$ cat src/rtl/obj_pkg.sv
// Shared definitions for the display object table: slot word layout,
// object type encodings and the update FSM states.
package obj_pkg;

  localparam int OBJ_W = 26;

  localparam int FRAME_W   = 3;
  localparam int FRAME_LSB = 23;
  localparam int TYPE_W    = 2;
  localparam int TYPE_LSB  = 21;
  localparam int X_W       = 11;
  localparam int X_LSB     = 10;
  localparam int Y_W       = 10;
  localparam int Y_LSB     = 0;

  typedef enum logic [TYPE_W-1:0] {
    OBJ_TYPE_0 = 2'd0,
    OBJ_TYPE_1 = 2'd1,
    OBJ_TYPE_2 = 2'd2,
    OBJ_TYPE_3 = 2'd3
  } obj_type_e;

  typedef struct packed {
    logic [FRAME_W-1:0] frame;
    obj_type_e          otype;
    logic [X_W-1:0]     x;
    logic [Y_W-1:0]     y;
  } obj_t;

  typedef enum logic {
    ST_IDLE,
    ST_UPDATE
  } state_e;

endpackage

$ cat src/rtl/obj_prio_enc.sv
// Lowest-index free slot encoder: returns the index of the lowest set bit
// of free and whether any bit is set.
module obj_prio_enc #(
  parameter int N     = 5,
  parameter int IDX_W = 3
) (
  input  logic [N-1:0]     free,
  output logic [IDX_W-1:0] index,
  output logic             any_free
);

  // NOTE: every output of a combinational block gets a default first, so no
  // path through the block leaves a value unassigned and no latch is inferred.
  always_comb begin
    index    = '0;
    any_free = 1'b0;
    // Scan downwards so the lowest free slot is the last one written.
    for (int i = N - 1; i >= 0; i--) begin
      if (free[i]) begin
        index    = IDX_W'(i);
        any_free = 1'b1;
      end
    end
  end

endmodule

$ cat src/rtl/obj_table.sv
// Object table for the display: spawns objects into free slots and, once per
// vsync falling edge, scrolls them left, animates them and despawns off-screen ones.
module obj_table
  import obj_pkg::*;
#(
  parameter int N_OBJ     = 5,
  parameter int FRAME_DIV = 8,
  parameter int N_FRAMES  = 8,
  parameter int SCROLL    = 1
) (
  input  logic                   clock,
  input  logic                   reset,
  input  logic                   vsync,
  input  logic                   spawn_valid,
  output logic                   spawn_ready,
  input  logic [1:0]             spawn_type,
  input  logic [10:0]            spawn_x,
  input  logic [9:0]             spawn_y,
  input  logic                   clear,
  output logic [OBJ_W*N_OBJ-1:0] objs,
  output logic [N_OBJ-1:0]       active,
  output logic                   busy,
  output logic                   tick_missed
);

  localparam int IDX_W = (N_OBJ > 1) ? $clog2(N_OBJ) : 1;
  localparam logic [IDX_W-1:0]   LAST_IDX   = IDX_W'(N_OBJ - 1);
  localparam logic [7:0]         DIV_LAST   = 8'(FRAME_DIV - 1);
  localparam logic [X_W-1:0]     SCROLL_X   = X_W'(SCROLL);
  localparam logic [FRAME_W-1:0] FRAME_MASK = FRAME_W'(N_FRAMES - 1);

  state_e             state_q, state_d;
  logic [IDX_W-1:0]   idx_q, idx_d;
  logic [7:0]         div_q, div_d;
  logic               advance_q, advance_d;
  logic               missed_q, missed_d;
  logic               vsync_q;
  logic [N_OBJ-1:0]   active_q, active_d;
  obj_t               slot_q [N_OBJ];
  obj_t               slot_d [N_OBJ];

  logic               tick;
  logic [IDX_W-1:0]   free_idx;
  logic               any_free;
  logic               spawn_fire;
  obj_t               cur;

  obj_prio_enc #(
    .N     (N_OBJ),
    .IDX_W (IDX_W)
  ) u_prio_enc (
    .free     (~active_q),
    .index    (free_idx),
    .any_free (any_free)
  );

  assign tick        = vsync_q & ~vsync;
  assign spawn_ready = (state_q == ST_IDLE) & ~clear & any_free;
  assign spawn_fire  = spawn_valid & spawn_ready;

  always_comb begin
    state_d   = state_q;
    idx_d     = idx_q;
    div_d     = div_q;
    advance_d = advance_q;
    missed_d  = missed_q;
    active_d  = active_q;
    slot_d    = slot_q;
    cur       = slot_q[idx_q];

    if (clear) begin
      // Slot words stay put; clearing the active bits is enough to hide them.
      active_d = '0;
      div_d    = '0;
      state_d  = ST_IDLE;
      idx_d    = '0;
      missed_d = 1'b0;
    end else begin
      unique case (state_q)
        ST_IDLE: begin
          if (spawn_fire) begin
            slot_d[free_idx]   = '{frame: '0, otype: obj_type_e'(spawn_type),
                                   x: spawn_x, y: spawn_y};
            active_d[free_idx] = 1'b1;
          end
          if (tick) begin
            state_d   = ST_UPDATE;
            idx_d     = '0;
            advance_d = (div_q == DIV_LAST);
            div_d     = (div_q == DIV_LAST) ? 8'd0 : div_q + 8'd1;
          end
        end
        ST_UPDATE: begin
          if (tick) missed_d = 1'b1;
          if (active_q[idx_q]) begin
            if (cur.x < SCROLL_X) begin
              active_d[idx_q] = 1'b0;
            end else begin
              slot_d[idx_q].x = cur.x - SCROLL_X;
              if (advance_q) slot_d[idx_q].frame = (cur.frame + 3'd1) & FRAME_MASK;
            end
          end
          if (idx_q == LAST_IDX) begin
            state_d = ST_IDLE;
            idx_d   = '0;
          end else begin
            idx_d = idx_q + 1'b1;
          end
        end
        default: state_d = ST_IDLE;
      endcase
    end
  end

  // NOTE: sequential state uses non-blocking assignments only, so every flop
  // samples the values from before the edge regardless of statement order.
  always_ff @(posedge clock or negedge reset) begin
    if (!reset) begin
      state_q   <= ST_IDLE;
      idx_q     <= '0;
      div_q     <= '0;
      advance_q <= 1'b0;
      missed_q  <= 1'b0;
      vsync_q   <= 1'b0;
      active_q  <= '0;
      // NOTE: slots are plain flops, not a RAM, so they take the reset too and
      // objs reads zero the moment reset asserts.
      for (int i = 0; i < N_OBJ; i++) slot_q[i] <= '0;
    end else begin
      state_q   <= state_d;
      idx_q     <= idx_d;
      div_q     <= div_d;
      advance_q <= advance_d;
      missed_q  <= missed_d;
      vsync_q   <= vsync;
      active_q  <= active_d;
      slot_q    <= slot_d;
    end
  end

  always_comb begin
    objs = '0;
    for (int i = 0; i < N_OBJ; i++) begin
      objs[i*OBJ_W + FRAME_LSB +: FRAME_W] = slot_q[i].frame;
      objs[i*OBJ_W + TYPE_LSB  +: TYPE_W]  = slot_q[i].otype;
      objs[i*OBJ_W + X_LSB     +: X_W]     = slot_q[i].x;
      objs[i*OBJ_W + Y_LSB     +: Y_W]     = slot_q[i].y;
    end
  end

  assign active      = active_q;
  assign busy        = (state_q == ST_UPDATE);
  assign tick_missed = missed_q;

endmodule

$ cat config.mk
export PLATFORM = ihp-sg13g2
export DESIGN_NAME = obj_table
export DESIGN_NICKNAME = d
export VERILOG_FILES = /design/src/rtl/obj_pkg.sv /design/src/rtl/obj_prio_enc.sv /design/src/rtl/obj_table.sv
export SDC_FILE = /design/constraint.sdc
export NUM_CORES = 1
export LEC_CHECK = 0
export BUFFER_PORTS_ARGS = -buffer_cell sg13g2_buf_2
export CAP_MARGIN = 10
export CELL_PAD_IN_SITES_DETAIL_PLACEMENT = 2
export CELL_PAD_IN_SITES_GLOBAL_PLACEMENT = 2
export CORE_MARGIN = 24
export CORE_UTILIZATION = 37
export CTS_BUF_LIST = sg13g2_buf_16
export DETAILED_ROUTE_END_ITERATION = 8
export PLACE_DENSITY = 0.85
export SYNTH_ARGS = -nofsm -noshare
export SYNTH_HDL_FRONTEND = slang
export SYNTH_HIERARCHICAL = 1
export SYNTH_SLANG_ARGS = --single-unit
$ cat constraint.sdc
create_clock -name clock -period 2.2 [get_ports clock]
set_input_delay 0.55 -clock clock [delete_from_list [all_inputs] [get_ports clock]]
set_output_delay 0.55 -clock clock [all_outputs]
set_load 0.03 [all_outputs]
Word level (Yosys, flattened, before mapping)
Cells that the tools add are included.

word-level totals
  input bits = 28
  latch bits = 0
  word-level logic and storage cells = 127
  ROM bits = 0
  bits in registers = 150
  RAM bits = 0
  memories = 0
  output and inout port bits = 138

cells by class
  divide/modulo/power cells = 0
  bitwise logic cells = 13
  multiplexer cells = 53
  reduce and logical (&&, ||, !) cells = 11
  $add $sub $neg = 4
  equality and inequality tests = 10
  magnitude comparators = 9
  $mul = 0
  shifts and indexed selects = 0

operator list
  kind                                                               number
  2-to-1 mux 130 bit                                                 4
  bitwise mux 130 bit                                                3
  case mux 130 bit (2 select lines)                                  1
  demux 26 bit (select 3 bit)                                        3
  2-to-1 mux 26 bit                                                  4
  binary-select mux 26 bit (select 3 bit)                            1
  2-to-1 mux 8 bit                                                   4
  2-to-1 mux 3 bit                                                   8
  2-to-1 mux 21 bit                                                  1
  2-to-1 mux 5 bit                                                   4
  2-to-1 mux 1 bit                                                   14
  less-than comparator 11 x 1 -> 1 bit, second input constant        1
  subtractor 11 x 1 -> 11 bit, second input constant                 1
  inverter 5 bit                                                     2
  case mux 5 bit (2 select lines)                                    1
  adder 8 x 1 -> 8 bit, second input constant                        1
  == test 8 x 3 -> 1 bit, second input constant                      1
  greater-or-equal comparator 4 bit, second input constant           2
  less-than comparator 3 x 4 -> 1 bit, second input constant         2
  less-than comparator 4 x 1 -> 1 bit, second input constant         2
  inverter 3 -> 4 bit                                                2
  adder 3 x 1 -> 3 bit, second input constant                        2
  demux 1 bit (select 3 bit)                                         2
  greater-or-equal comparator 3 x 1 -> 1 bit, second input constant  2
  17 further kinds                                                   32

Depth between registers and ports, before layout
Gate-level depths: netlist of the first run.

  depth in word-level cells = 14
  depth in mapped cells = 14

Cells and area by module
Netlist of the first run, hierarchy kept.

modules (own cells, without submodules)
  module        cells each  sequential area each (sq um)  area an instance (sq um)  times used
  obj_table     713         7348.3                        13422.0                   1
  obj_prio_enc  8           0.0                           79.8                      1

Worst setup path before layout of the first run
OpenSTA, ideal clock, no wires.

  path kind = in2reg
  from = input clear
  to = register slot_q (netlist bit objs[55])
  required time = 2.078 ns
  setup time = 0.122 ns
  slack = 0.336 ns
  arrival time = 1.741 ns
  stages = 8
  cell sequence = buf_1 > inv_1 > and3_1 > nand2_1 > nor2b_1 > buf_1 > buf_1 > mux2_1

between the ends
  longest elaborated chain between the ends = 6

ends and longest elaborated chain
  item                                  line              text
  start, declared                       obj_table.sv:19   input logic clear,
  inverter 1 bit (no source line)       n/a
  bitwise AND 1 bit (2 in a row)        obj_table.sv:58   assign spawn_ready = (state_q == ST_IDLE) & ~clear & any_free;
  net spawn_ready                       obj_table.sv:15   output logic spawn_ready,
  bitwise AND 1 bit                     obj_table.sv:59   assign spawn_fire = spawn_valid & spawn_ready;
  != test 2 bit (no source line)        n/a
  AND reduction 4 bit (no source line)  n/a
  end signal, assigned                  obj_table.sv:137  slot_q <= slot_d;
  end, declared                         obj_table.sv:39   obj_t slot_q [N_OBJ];

The timed path passes the listed nets, and every way through them passes these cells.
A chain may end at the register's enable or synchronous reset.

Worst setup path after layout of the first run
  from = register idx_q[0]
  to = register slot_q (netlist bit objs[31])

between the ends
  longest elaborated chain between the ends = 8

ends and longest elaborated chain
  item                                                                                          line              text
  start, declared                                                                               obj_table.sv:33   logic [IDX_W-1:0] idx_q, idx_d;
  start signal, assigned                                                                        obj_table.sv:131  idx_q <= idx_d;
  parallel branches: the longest is 8 deep, another holds less-than comparator 11 x 1 -> 1 bit  n/a

Several ways; the timed one is not identified. The select of a mux whose other input is x is not followed.

==> impl_metrics.py, run 1 <==
metrics = {
    "clocking": {
        "path_clk_slew_ns": 0.02,
        "clk_latency_ns": 0.29,
        "h-tree-depth": 5,
        "clock_path_buffers": 3,
        "cts_tree": "done",
        "cts_root_buf": "buf_16",
        "cts_made_buffers": 49,
        "cts_num_sinks": 150,
    },
    "critical_path": {
        "critical_path.slowest_cell": "dfrbpq_1",
        "worstPathRequired_ns": 2.36,
        "crit_family": "buffers and inverters",
        "r2r_slack_ns": 0.07,
        "cp_num_buf_inv": 4,
        "crit_fanout": 8,
        "max_stage_delay_ns": 0.29,
        "crit_top_cell": "buf_1",
        "worstReg2RegStart": "idx_q[0]",
        "cp.arrival_ns": 2.29,
        "reg2reg_depth": 10,
        "critPathLaunchType": "register",
        "endpoint_kind": "register",
        "r2r_end": "objs[31]",
        "path_cells": "buf_1 -> mux2_1 -> a221oi_1 -> nor2b_2 -> nand4_1 -> buf_1 -> buf_1 -> a21oi_2 -> buf_4 -> mux2_1",
        "path_class": "reg -> reg",
    },
    "die": {
        "die_w_um": 239.0,
        "die_area_mm2": 0.05714,
        "core_mm2": 0.03538,
        "fp-row-count": 49,
        "start_util": 0.3817,
        "tapcell.inserted": 0,
        "ioPinCount": 166,
        "die_h_um": 239.0,
    },
    "timing": {
        "fin_crit_ns": 2.129,
        "fin_crit_sh": 0.9676,
        "worst_pin_slew_ns": 0.5111,
        "finalMaxSlewViolations": 0,
        "hold_viol_final": 0,
        "fin_worst_skew_ns": 0.007799,
        "fmax_mhz": 469.8,
        "relSlewSlack": 0.7961,
        "drv_fanout": 1,
        "fin_tns_setup_ns": 0,
        "final-setup-viol-count": 0,
    },
    "finish": {
        "drive_gt1_frac": 0.2537,
        "utilization": 0.5015,
        "final_area_mm2": 0.01775,
        "layout_commonest_cell": "buf_2",
        "diodes": 0,
        "final_cell_mix": "buf_2 (180), dfrbpq_1 (148), buf_1 (91), mux2_1 (88), o21ai_1 (85)",
        "nNetsFinal": 1029,
        "areaGrowthSynthToFinish_pct": 31.41,
    },
    "synthesis": {
        "syn_area_per_cell_um2": 18.73,
        "synth.distinct_cells": 36,
        "synth-main-ff-cell": "dfrbpq_1",
        "seq_area_frac_synth": 0.5442,
        "synthCells": 721,
        "synth.cell_area_mm2": 0.01350,
        "yosys_warnings": 4,
        "ys_ff_latch": 150,
        "synthesis.nets": 749,
    },
    "detailed_routing": {
        "viasPerCell": 7.096,
        "ant_nets": 0,
        "drt_iter0_drc": 510,
        "routed_wl_mm": 46.64,
        "drc_errors": 0,
        "wl_per_cell_um": 46.22,
        "vias": 7160,
        "dr.pass1.iters": 4,
    },
    "power": {
        "ir_drop_mv": 6.894,
        "p_leak_nw": 1228,
        "power.switching_w": 0.002306,
        "p_seq_frac": 0.424,
        "p_clk_frac": 0.437,
        "internal-power_w": 0.007848,
        "total_power_w": 0.01016,
        "power.share.switching": 0.2270,
        "comb_power_share": 0.139,
        "power.density_mw_per_mm2": 572.2,
    },
    "grt": {
        "grt_pass1_wl_mm": 66.70,
        "antenna_found_initial": 0,
        "grt_max_degree": 17,
        "overflow": 0,
        "track_usage": 0.1056,
        "grt_pass1_vias": 7467,
    },
    "status": {
        "status": "complete, but fails checks",
        "failed_checks": "fanout limit",
    },
    "hold_path": {
        "min_from": "objs[77]",
        "hold_end": "objs[77]",
        "whs_path_depth": 2,
        "hp-class": "reg -> reg",
    },
    "place": {
        "gp_congestion": 0.5313,
        "io_buffers": 165,
        "dp_hpwl_mm": 32.46,
        "placed_area_mm2": 0.01532,
    },
    "run": {
        "maxCapViolCount": 0,
    },
}
[metal layers]
layer,wire length (µm),global-route usage,vias to the layer above
Metal5,34,0,-
Metal4,2012,0.004897,4
Metal3,19550,0.1574,266
Metal2,25040,0.2732,3630
Metal1,-,-,3260
[sequential cells by signal, indices dropped and copies added (netlist names)]
register	cells
idx_q	3
vsync_q	1
busy	1
div_q	8
advance_q	1
tick_missed	1
objs	130
active	5
[Yosys cell counts, types with 3 or more instances]
master | instances | share of area
buf_1 | 22 | 0.012
and2_1 | 23 | 0.015
nor3_1 | 8 | 0.0054
inv_1 | 21 | 0.0085
nor4_1 | 8 | 0.0065
buf_4 | 12 | 0.013
nand3b_1 | 3 | 0.0028
nand3_1 | 13 | 0.0087
a21o_1 | 8 | 0.0075
xnor2_1 | 6 | 0.0065
nor2_1 | 42 | 0.023
nand4_1 | 3 | 0.0024
a221oi_1 | 3 | 0.0032
a22oi_1 | 72 | 0.058
o21ai_1 | 85 | 0.057
dfrbpq_1 | 150 | 0.54
a21oi_1 | 16 | 0.011
and3_1 | 3 | 0.0028
nand2_1 | 70 | 0.038
xor2_1 | 10 | 0.011
buf_2 | 14 | 0.0094
nand2b_1 | 8 | 0.0054
buf_8 | 4 | 0.0070
mux2_1 | 88 | 0.12
nor2b_1 | 15 | 0.010
[worst reg2reg max path, stage delays in order, from the launching register on]
cell and delay, ns:
dfrbpq_1 0.29, buf_1 0.19, mux2_1 0.19, a221oi_1 0.22, nor2b_2 0.19, nand4_1 0.17
buf_1 0.12, buf_1 0.12, a21oi_2 0.13, buf_4 0.18, mux2_1 0.19
[cell families after synthesis]
logic type | after synthesis | synth area share
DFF | 150 | 0.5442
AOI/OAI and AO/OA | 185 | 0.1375
buffers and inverters | 73 | 0.04959
and+or+nand+nor | 209 | 0.1332
muxes | 88 | 0.1183
xor gates and xnor gates | 16 | 0.01720
[power groups by stage]
| stage | combinational [W] | clock (W) | sequential, W |
|---|---|---|---|
| floorplan | 0.000511 | 0 | 0.00454 |
| detailed placement | 0.00135 | 0 | 0.00432 |
| global route | 0.00150 | 0.00459 | 0.00433 |
| global placement | 0.00131 | 0 | 0.00432 |
| CTS | 0.00138 | 0.00444 | 0.00430 |
| finish | 0.00141 | 0.00444 | 0.00430 |
[what timing repair did]
item | in CTS | in global routing
hold buffers | 0 | 0
setup endpoints to repair | 62 | 97
resized for setup | 5 | 12
pin swaps | 2 | 4
setup buffers | 3 | 7
[stage by stage]
stage | worst slack (ns) | hold slack [ns] | instances
after global routing | -0.01646 | 0.3094 | 1009
after detailed placement | -0.02714 | 0.2818 | 940
after CTS | 0.03244 | 0.3019 | 1002
final | 0.07132 | 0.2966 | 1009
after floorplan | 0.3364 | 0.2943 | 721
after global placement | 0.05076 | 0.2774 | 940
[final cells by class]
type | instances | area, µm²
clock buffers | 49 | 2223
clock inverters | 10 | 54.43
fillers | 2135 | 17640
inverters | 21 | 116.1
multi-input cells | 498 | 5518
flip-flops and latches | 150 | 7352
repair buffers | 281 | 2484
[worst max path at each step]
stage | from | end | slack [ns] | cells after the start
4_1_cts | idx_q[1] | objs[50] | 0.03 | 10
2_1_floorplan | clear | objs[55] | 0.34 | 8
6_report | idx_q[0] | objs[31] | 0.07 | 10
5_1_grt | idx_q[0] | objs[31] | -0.02 | 11
3_3_place_gp | idx_q[1] | objs[18] | 0.05 | 10
3_5_place_dp | idx_q[1] | objs[11] | -0.03 | 11
(Power assumes the default switching activity.)
==> inputs of run 2 (changes only) <==
==> constraint.sdc (replaced) <==
create_clock -name clock -period 2 [get_ports clock]
set_input_delay 0.4 -clock clock [delete_from_list [all_inputs] [get_ports clock]]
set_output_delay 0.4 -clock clock [all_outputs]
set_load 0.03 [all_outputs]
==> run 2 against run 1 <==
The flow finishes with violations (fanout limit, setup timing). Clock skew shrank 0.00060 ns. Total power grew 11%. Clock power grew 11%. Cell area grew 1.2%. First-iteration DRC count grew 7.1%. Sequential share of layout area shrank 0.50 points. Combinational power grew 14%. Sequential power grew 10%. Non-clock buffer count grew 19. Worst setup slack lost 0.21 ns. Via count grew 3.9%. Highest routed layer unchanged.
==> impl_metrics.py, run 2 (synthesis results as in run 1) <==
metrics = {
    "timing": {
        "fmax_mhz": 467.8,
        "relSlewSlack": 0.7852,
        "fin_crit_sh": 1.069,
        "final-setup-viol-count": 69,
        "setup_ws_ns": -0.1376,
        "worst_pin_slew_ns": 0.5385,
        "fin_crit_ns": 2.138,
        "rsz0062_at_grt": "yes",
        "fin_worst_skew_ns": 0.007201,
        "drv_fanout": 1,
        "finalMaxSlewViolations": 0,
        "hold_viol_final": 0,
        "fin_tns_setup_ns": -3.828,
    },
    "critical_path": {
        "worstPathRequired_ns": 2.14,
        "endpoint_kind": "register",
        "cp.arrival_ns": 2.28,
        "crit_fanout": 8,
        "critPathLaunchType": "register",
        "path_class": "reg -> reg",
    },
    "die": {
        "start_util": 0.3817,
        "ioPinCount": 166,
        "fp-row-count": 49,
        "tapcell.inserted": 0,
        "die_area_mm2": 0.05714,
        "die_h_um": 239.0,
        "die_w_um": 239.0,
        "core_mm2": 0.03538,
    },
    "clocking": {
        "cts_num_sinks": 150,
        "cts_tree": "done",
        "clock_path_buffers": 3,
        "path_clk_slew_ns": 0.02,
        "h-tree-depth": 5,
        "cts_root_buf": "buf_16",
        "clk_latency_ns": 0.29,
        "cts_made_buffers": 49,
    },
    "finish": {
        "largest_register_ffs": 130,
        "drive_gt1_frac": 0.2665,
        "diodes": 0,
        "areaGrowthSynthToFinish_pct": 33.01,
        "final_cell_mix": "buf_2 (190), dfrbpq_1 (148), buf_1 (98), mux2_1 (88), o21ai_1 (85)",
        "nFillCells": 2107,
        "layout_commonest_cell": "buf_2",
        "utilization": 0.5076,
        "final_area_mm2": 0.01796,
        "nNetsFinal": 1048,
    },
    "detailed_routing": {
        "ant_nets": 0,
        "dr_wl_metal3_mm": 20.24,
        "routed_wl_mm": 48.75,
        "vias": 7440,
        "wl_metal2_mm": 26.10,
        "dr.pass1.iters": 5,
        "wl_per_cell_um": 47.42,
        "wl_metal4_mm": 2.389,
        "drc_errors": 0,
        "viasPerCell": 7.237,
        "drt_iter0_drc": 546,
    },
    "grt": {
        "grt_pass1_wl_mm": 65.65,
        "overflow": 0,
        "grt_pass1_vias": 7514,
        "grt_max_degree": 17,
        "antenna_found_initial": 0,
        "track_usage": 0.1033,
    },
    "place": {
        "gp_congestion": 0.5375,
        "placed_area_mm2": 0.01547,
        "io_buffers": 165,
        "dp_hpwl_mm": 32.67,
    },
    "power": {
        "p_leak_nw": 1222,
        "total_power_w": 0.01125,
        "ir_drop_mv": 14.77,
        "power.density_mw_per_mm2": 626.5,
    },
    "status": {
        "status": "complete, but fails checks",
        "failed_checks": "fanout limit, setup timing",
    },
    "run": {
        "maxCapViolCount": 0,
    },
    "hold_path": {
        "hp-class": "in -> reg",
    },
}
[run 2: cell types whose count changed in the layout (fill, tap and decap cells not counted), moves of 3 or more]
cell	delta
and2_1	-3
and2_2	+3
buf_2	+10
buf_1	+7
buf_8	+3
[run 2: through the flow]
step / hold slack [ns] / instances / setup slack, ns
finish: 0.2105 / 1028 / -0.1376
global placement: 0.2755 / 956 / 0.07220
global route: 0.1701 / 1028 / -0.2147
floorplan: 0.2943 / 721 / 0.2473
detailed placement: 0.2858 / 956 / -0.05330
CTS: 0.1645 / 1019 / 0.008299
[run 2: where the power goes]
group	switching [W]	internal (W)
Combinational	0.00105	0.000566
Sequential	0.000201	0.00453
Clock	0.00135	0.00356
[run 2: path summary, 6_finish.rpt]
check	depth (start not counted)	to	startpoint	slack, ns
worst max-delay path	12	objs[96]	idx_q[1]	-0.14
min in group asynchronous	2	objs[84]	reset	0.51
worst max register to register	12	objs[96]	idx_q[1]	-0.14
max in group asynchronous	4	objs[85]	reset	0.94
worst min-delay path	1	vsync_q	vsync	0.21
worst min register to register	2	tick_missed	tick_missed	0.30
[run 2: layout make-up]
type | instances | area [µm²] | share of cell area
inverter | 21 | 114.3 | 0.006364
timing repair buffer | 300 | 2682 | 0.1493
clock buffer | 49 | 2223 | 0.1237
sequential | 150 | 7352 | 0.4093
clock inverter | 10 | 54.43 | 0.003030
multi-input combinational | 498 | 5538 | 0.3083
[run 2: layer usage]
| layer | share of wire | global-route usage | vias up |
|---|---|---|---|
| Metal2 | 0.54 | 0.2646 | 3816 |
| Metal4 | 0.049 | 0.002411 | 4 |
| Metal1 | - | - | 3295 |
| Metal5 | 0.00021 | 0 | - |
| Metal3 | 0.42 | 0.1578 | 325 |
[run 2: repair_timing]
action,CTS,global route
pin swaps,1,8
hold buffers,0,0
endpoints found under the setup margin,90,97
setup buffers,4,11
gates resized for setup,2,26
[run 2: critical path, stage by stage (launching register included)]
cell,delay (ns)
dfrbpq_2,0.26
buf_8,0.13
mux2_1,0.18
a22oi_1,0.15
o21ai_1,0.13
nor4_2,0.20
nand4_1,0.23
buf_1,0.14
buf_2,0.13
nand2_1,0.11
buf_2,0.16
a22oi_1,0.10
o21ai_1,0.06
==> inputs of run 3 (changes only) <==
--- a/config.mk
+++ b/config.mk
@@ -14,6 +14,7 @@
 export CTS_BUF_LIST = sg13g2_buf_16
 export DETAILED_ROUTE_END_ITERATION = 8
 export PLACE_DENSITY = 0.85
+export SKIP_LAST_GASP = 1
 export SYNTH_ARGS = -nofsm -noshare
 export SYNTH_HDL_FRONTEND = slang
 export SYNTH_HIERARCHICAL = 1
==> run 3 against run 2 <==
The run still ends with fanout limit, setup timing unresolved. Sequential cell count is the same. Cell area is essentially flat. Sequential power is essentially flat. Largest power group unchanged.
==> impl_metrics.py, run 3 (synthesis results as in run 1) <==
metrics = {
    "power": {
        "p_seq_frac": 0.420,
        "p_clk_frac": 0.435,
        "power.switching_w": 0.002612,
        "p_leak_nw": 1220,
        "power.share.switching": 0.2317,
        "power.density_mw_per_mm2": 627.9,
        "internal-power_w": 0.008660,
        "comb_power_share": 0.144,
        "ir_drop_mv": 15.39,
    },
    "clocking": {
        "cts_num_sinks": 150,
        "cts_tree": "done",
        "path_clk_slew_ns": 0.02,
        "clk_latency_ns": 0.29,
        "cts_made_buffers": 49,
        "cts_root_buf": "buf_16",
        "h-tree-depth": 5,
        "clock_path_buffers": 3,
    },
    "place": {
        "dp_slack_ns": -0.05330,
        "io_buffers": 165,
        "gp_congestion": 0.5375,
        "dp_hpwl_mm": 32.67,
        "placed_area_mm2": 0.01547,
        "dp_cells": 956,
    },
    "grt": {
        "track_usage": 0.1033,
        "grt_max_degree": 17,
        "grt_pass1_vias": 7514,
        "overflow": 0,
        "antenna_found_initial": 0,
        "grt_pass1_wl_mm": 65.65,
    },
    "finish": {
        "largest_register_ffs": 130,
        "final_area_mm2": 0.01795,
        "utilization": 0.5074,
        "diodes": 0,
        "fin_cells": 1028,
        "drive_gt1_frac": 0.2656,
        "areaGrowthSynthToFinish_pct": 32.94,
        "final_cell_mix": "buf_2 (191), dfrbpq_1 (148), buf_1 (98), mux2_1 (88), o21ai_1 (85)",
        "nNetsFinal": 1048,
        "layout_commonest_cell": "buf_2",
    },
    "detailed_routing": {
        "drt_iter0_drc": 656,
        "vias": 7415,
        "ant_nets": 0,
        "wl_per_cell_um": 48.03,
        "dr.pass1.iters": 5,
        "viasPerCell": 7.213,
        "drc_errors": 0,
        "routed_wl_mm": 49.38,
    },
    "timing": {
        "fin_crit_ns": 2.120,
        "fmax_mhz": 471.6,
        "relSlewSlack": 0.7951,
        "finalMaxSlewViolations": 0,
        "setup_ws_ns": -0.1203,
        "rsz0062_at_grt": "yes",
        "drv_fanout": 1,
        "worst_pin_slew_ns": 0.5137,
        "fin_tns_setup_ns": -2.713,
        "hold_viol_final": 0,
        "final-setup-viol-count": 68,
        "fin_worst_skew_ns": 0.006449,
        "fin_crit_sh": 1.060,
    },
    "hold_path": {
        "hp-class": "in -> reg",
    },
    "critical_path": {
        "cp_num_buf_inv": 4,
        "path_cells": "buf_1 -> mux2_1 -> mux2_1 -> a221oi_1 -> nor2b_1 -> nand4_1 -> buf_1 -> buf_2 -> nand2_1 -> buf_2 -> nand2_1 -> o21ai_1",
        "worstPathRequired_ns": 2.14,
        "crit_family": "buffers and inverters",
        "critical_path.slowest_cell": "dfrbpq_2",
        "max_stage_delay_ns": 0.25,
        "endpoint_kind": "register",
        "critPathLaunchType": "register",
        "crit_fanout": 8,
        "cp.arrival_ns": 2.26,
        "path_class": "reg -> reg",
    },
    "die": {
        "die_area_mm2": 0.05714,
        "die_w_um": 239.0,
        "fp-row-count": 49,
        "ioPinCount": 166,
        "start_util": 0.3817,
        "die_h_um": 239.0,
        "tapcell.inserted": 0,
        "core_mm2": 0.03538,
    },
    "run": {
        "maxCapViolCount": 0,
    },
    "status": {
        "failed_checks": "fanout limit, setup timing",
        "status": "complete, but fails checks",
    },
}
==> run 3: cell types whose count changed in the layout (fill, tap and decap cells not counted) <==
cell    change
buf_2       +1
nor2_1      +1
buf_4       -1
nor2_2      -1
==> run 3: power by group through the flow <==
stage,clock (W),sequential [W],combinational (W)
6_report,0.00491,0.00474,0.00163
5_1_grt,0.00507,0.00477,0.00173
4_1_cts,0.00489,0.00473,0.00154
3_5_place_dp,0,0.00474,0.00150
3_3_place_gp,0,0.00475,0.00146
2_1_floorplan,0,0.00500,0.000562
==> run 3: routing by layer <==
metal | up-vias | routed length [µm] | share of wire | GRT usage
Metal5 | - | 51 | 0.0010 | 0
Metal4 | 4 | 3109 | 0.063 | 0.002411
Metal3 | 351 | 20260 | 0.41 | 0.1578
Metal2 | 3766 | 25950 | 0.53 | 0.2646
Metal1 | 3294 | - | - | -
==> run 3: area by class of cell <==
cell class	count	area [µm²]
Sequential cell	150	7352
Multi-Input combinational cell	498	5534
Inverter	21	114.3
Fill cell	2117	17430
Timing Repair Buffer	300	2676
Clock inverter	10	54.43
Clock buffer	49	2223
==> run 3: timing repair <==
action	in CTS	in global routing
hold buffers	0	0
resized for setup	2	24
setup buffers	4	11
endpoints found under the setup margin	90	97
pin swaps	1	8
==> run 3: per-stage QoR <==
step / total power, W / hold WS, ns
after floorplan: 0.005559 / 0.2943
after global placement: 0.006207 / 0.2755
after detailed placement: 0.006241 / 0.2858
after CTS: 0.01116 / 0.1645
after global routing: 0.01157 / 0.1706
final: 0.01127 / 0.2091
==> run 3: worst paths after layout <==
check	start	endpoint	slack, ns	cells past startpoint
worst max-delay path	idx_q[1]	objs[90]	-0.12	12
worst min-delay path	vsync	vsync_q	0.21	1
worst max register to register	idx_q[1]	objs[90]	-0.12	12
worst min register to register	objs[103]	objs[103]	0.30	2
max in group asynchronous	reset	objs[85]	0.96	4
min in group asynchronous	reset	objs[84]	0.50	2
==> run 3: worst reg2reg max path: cells and delay by family (launching register included) <==
family	cells	stage delay, ns
flip-flops	1	0.25
multiplexers	2	0.30
AND/OR/NAND/NOR	4	0.56
buffers and inverters	4	0.56
AO/OA/AOI/OAI	2	0.30
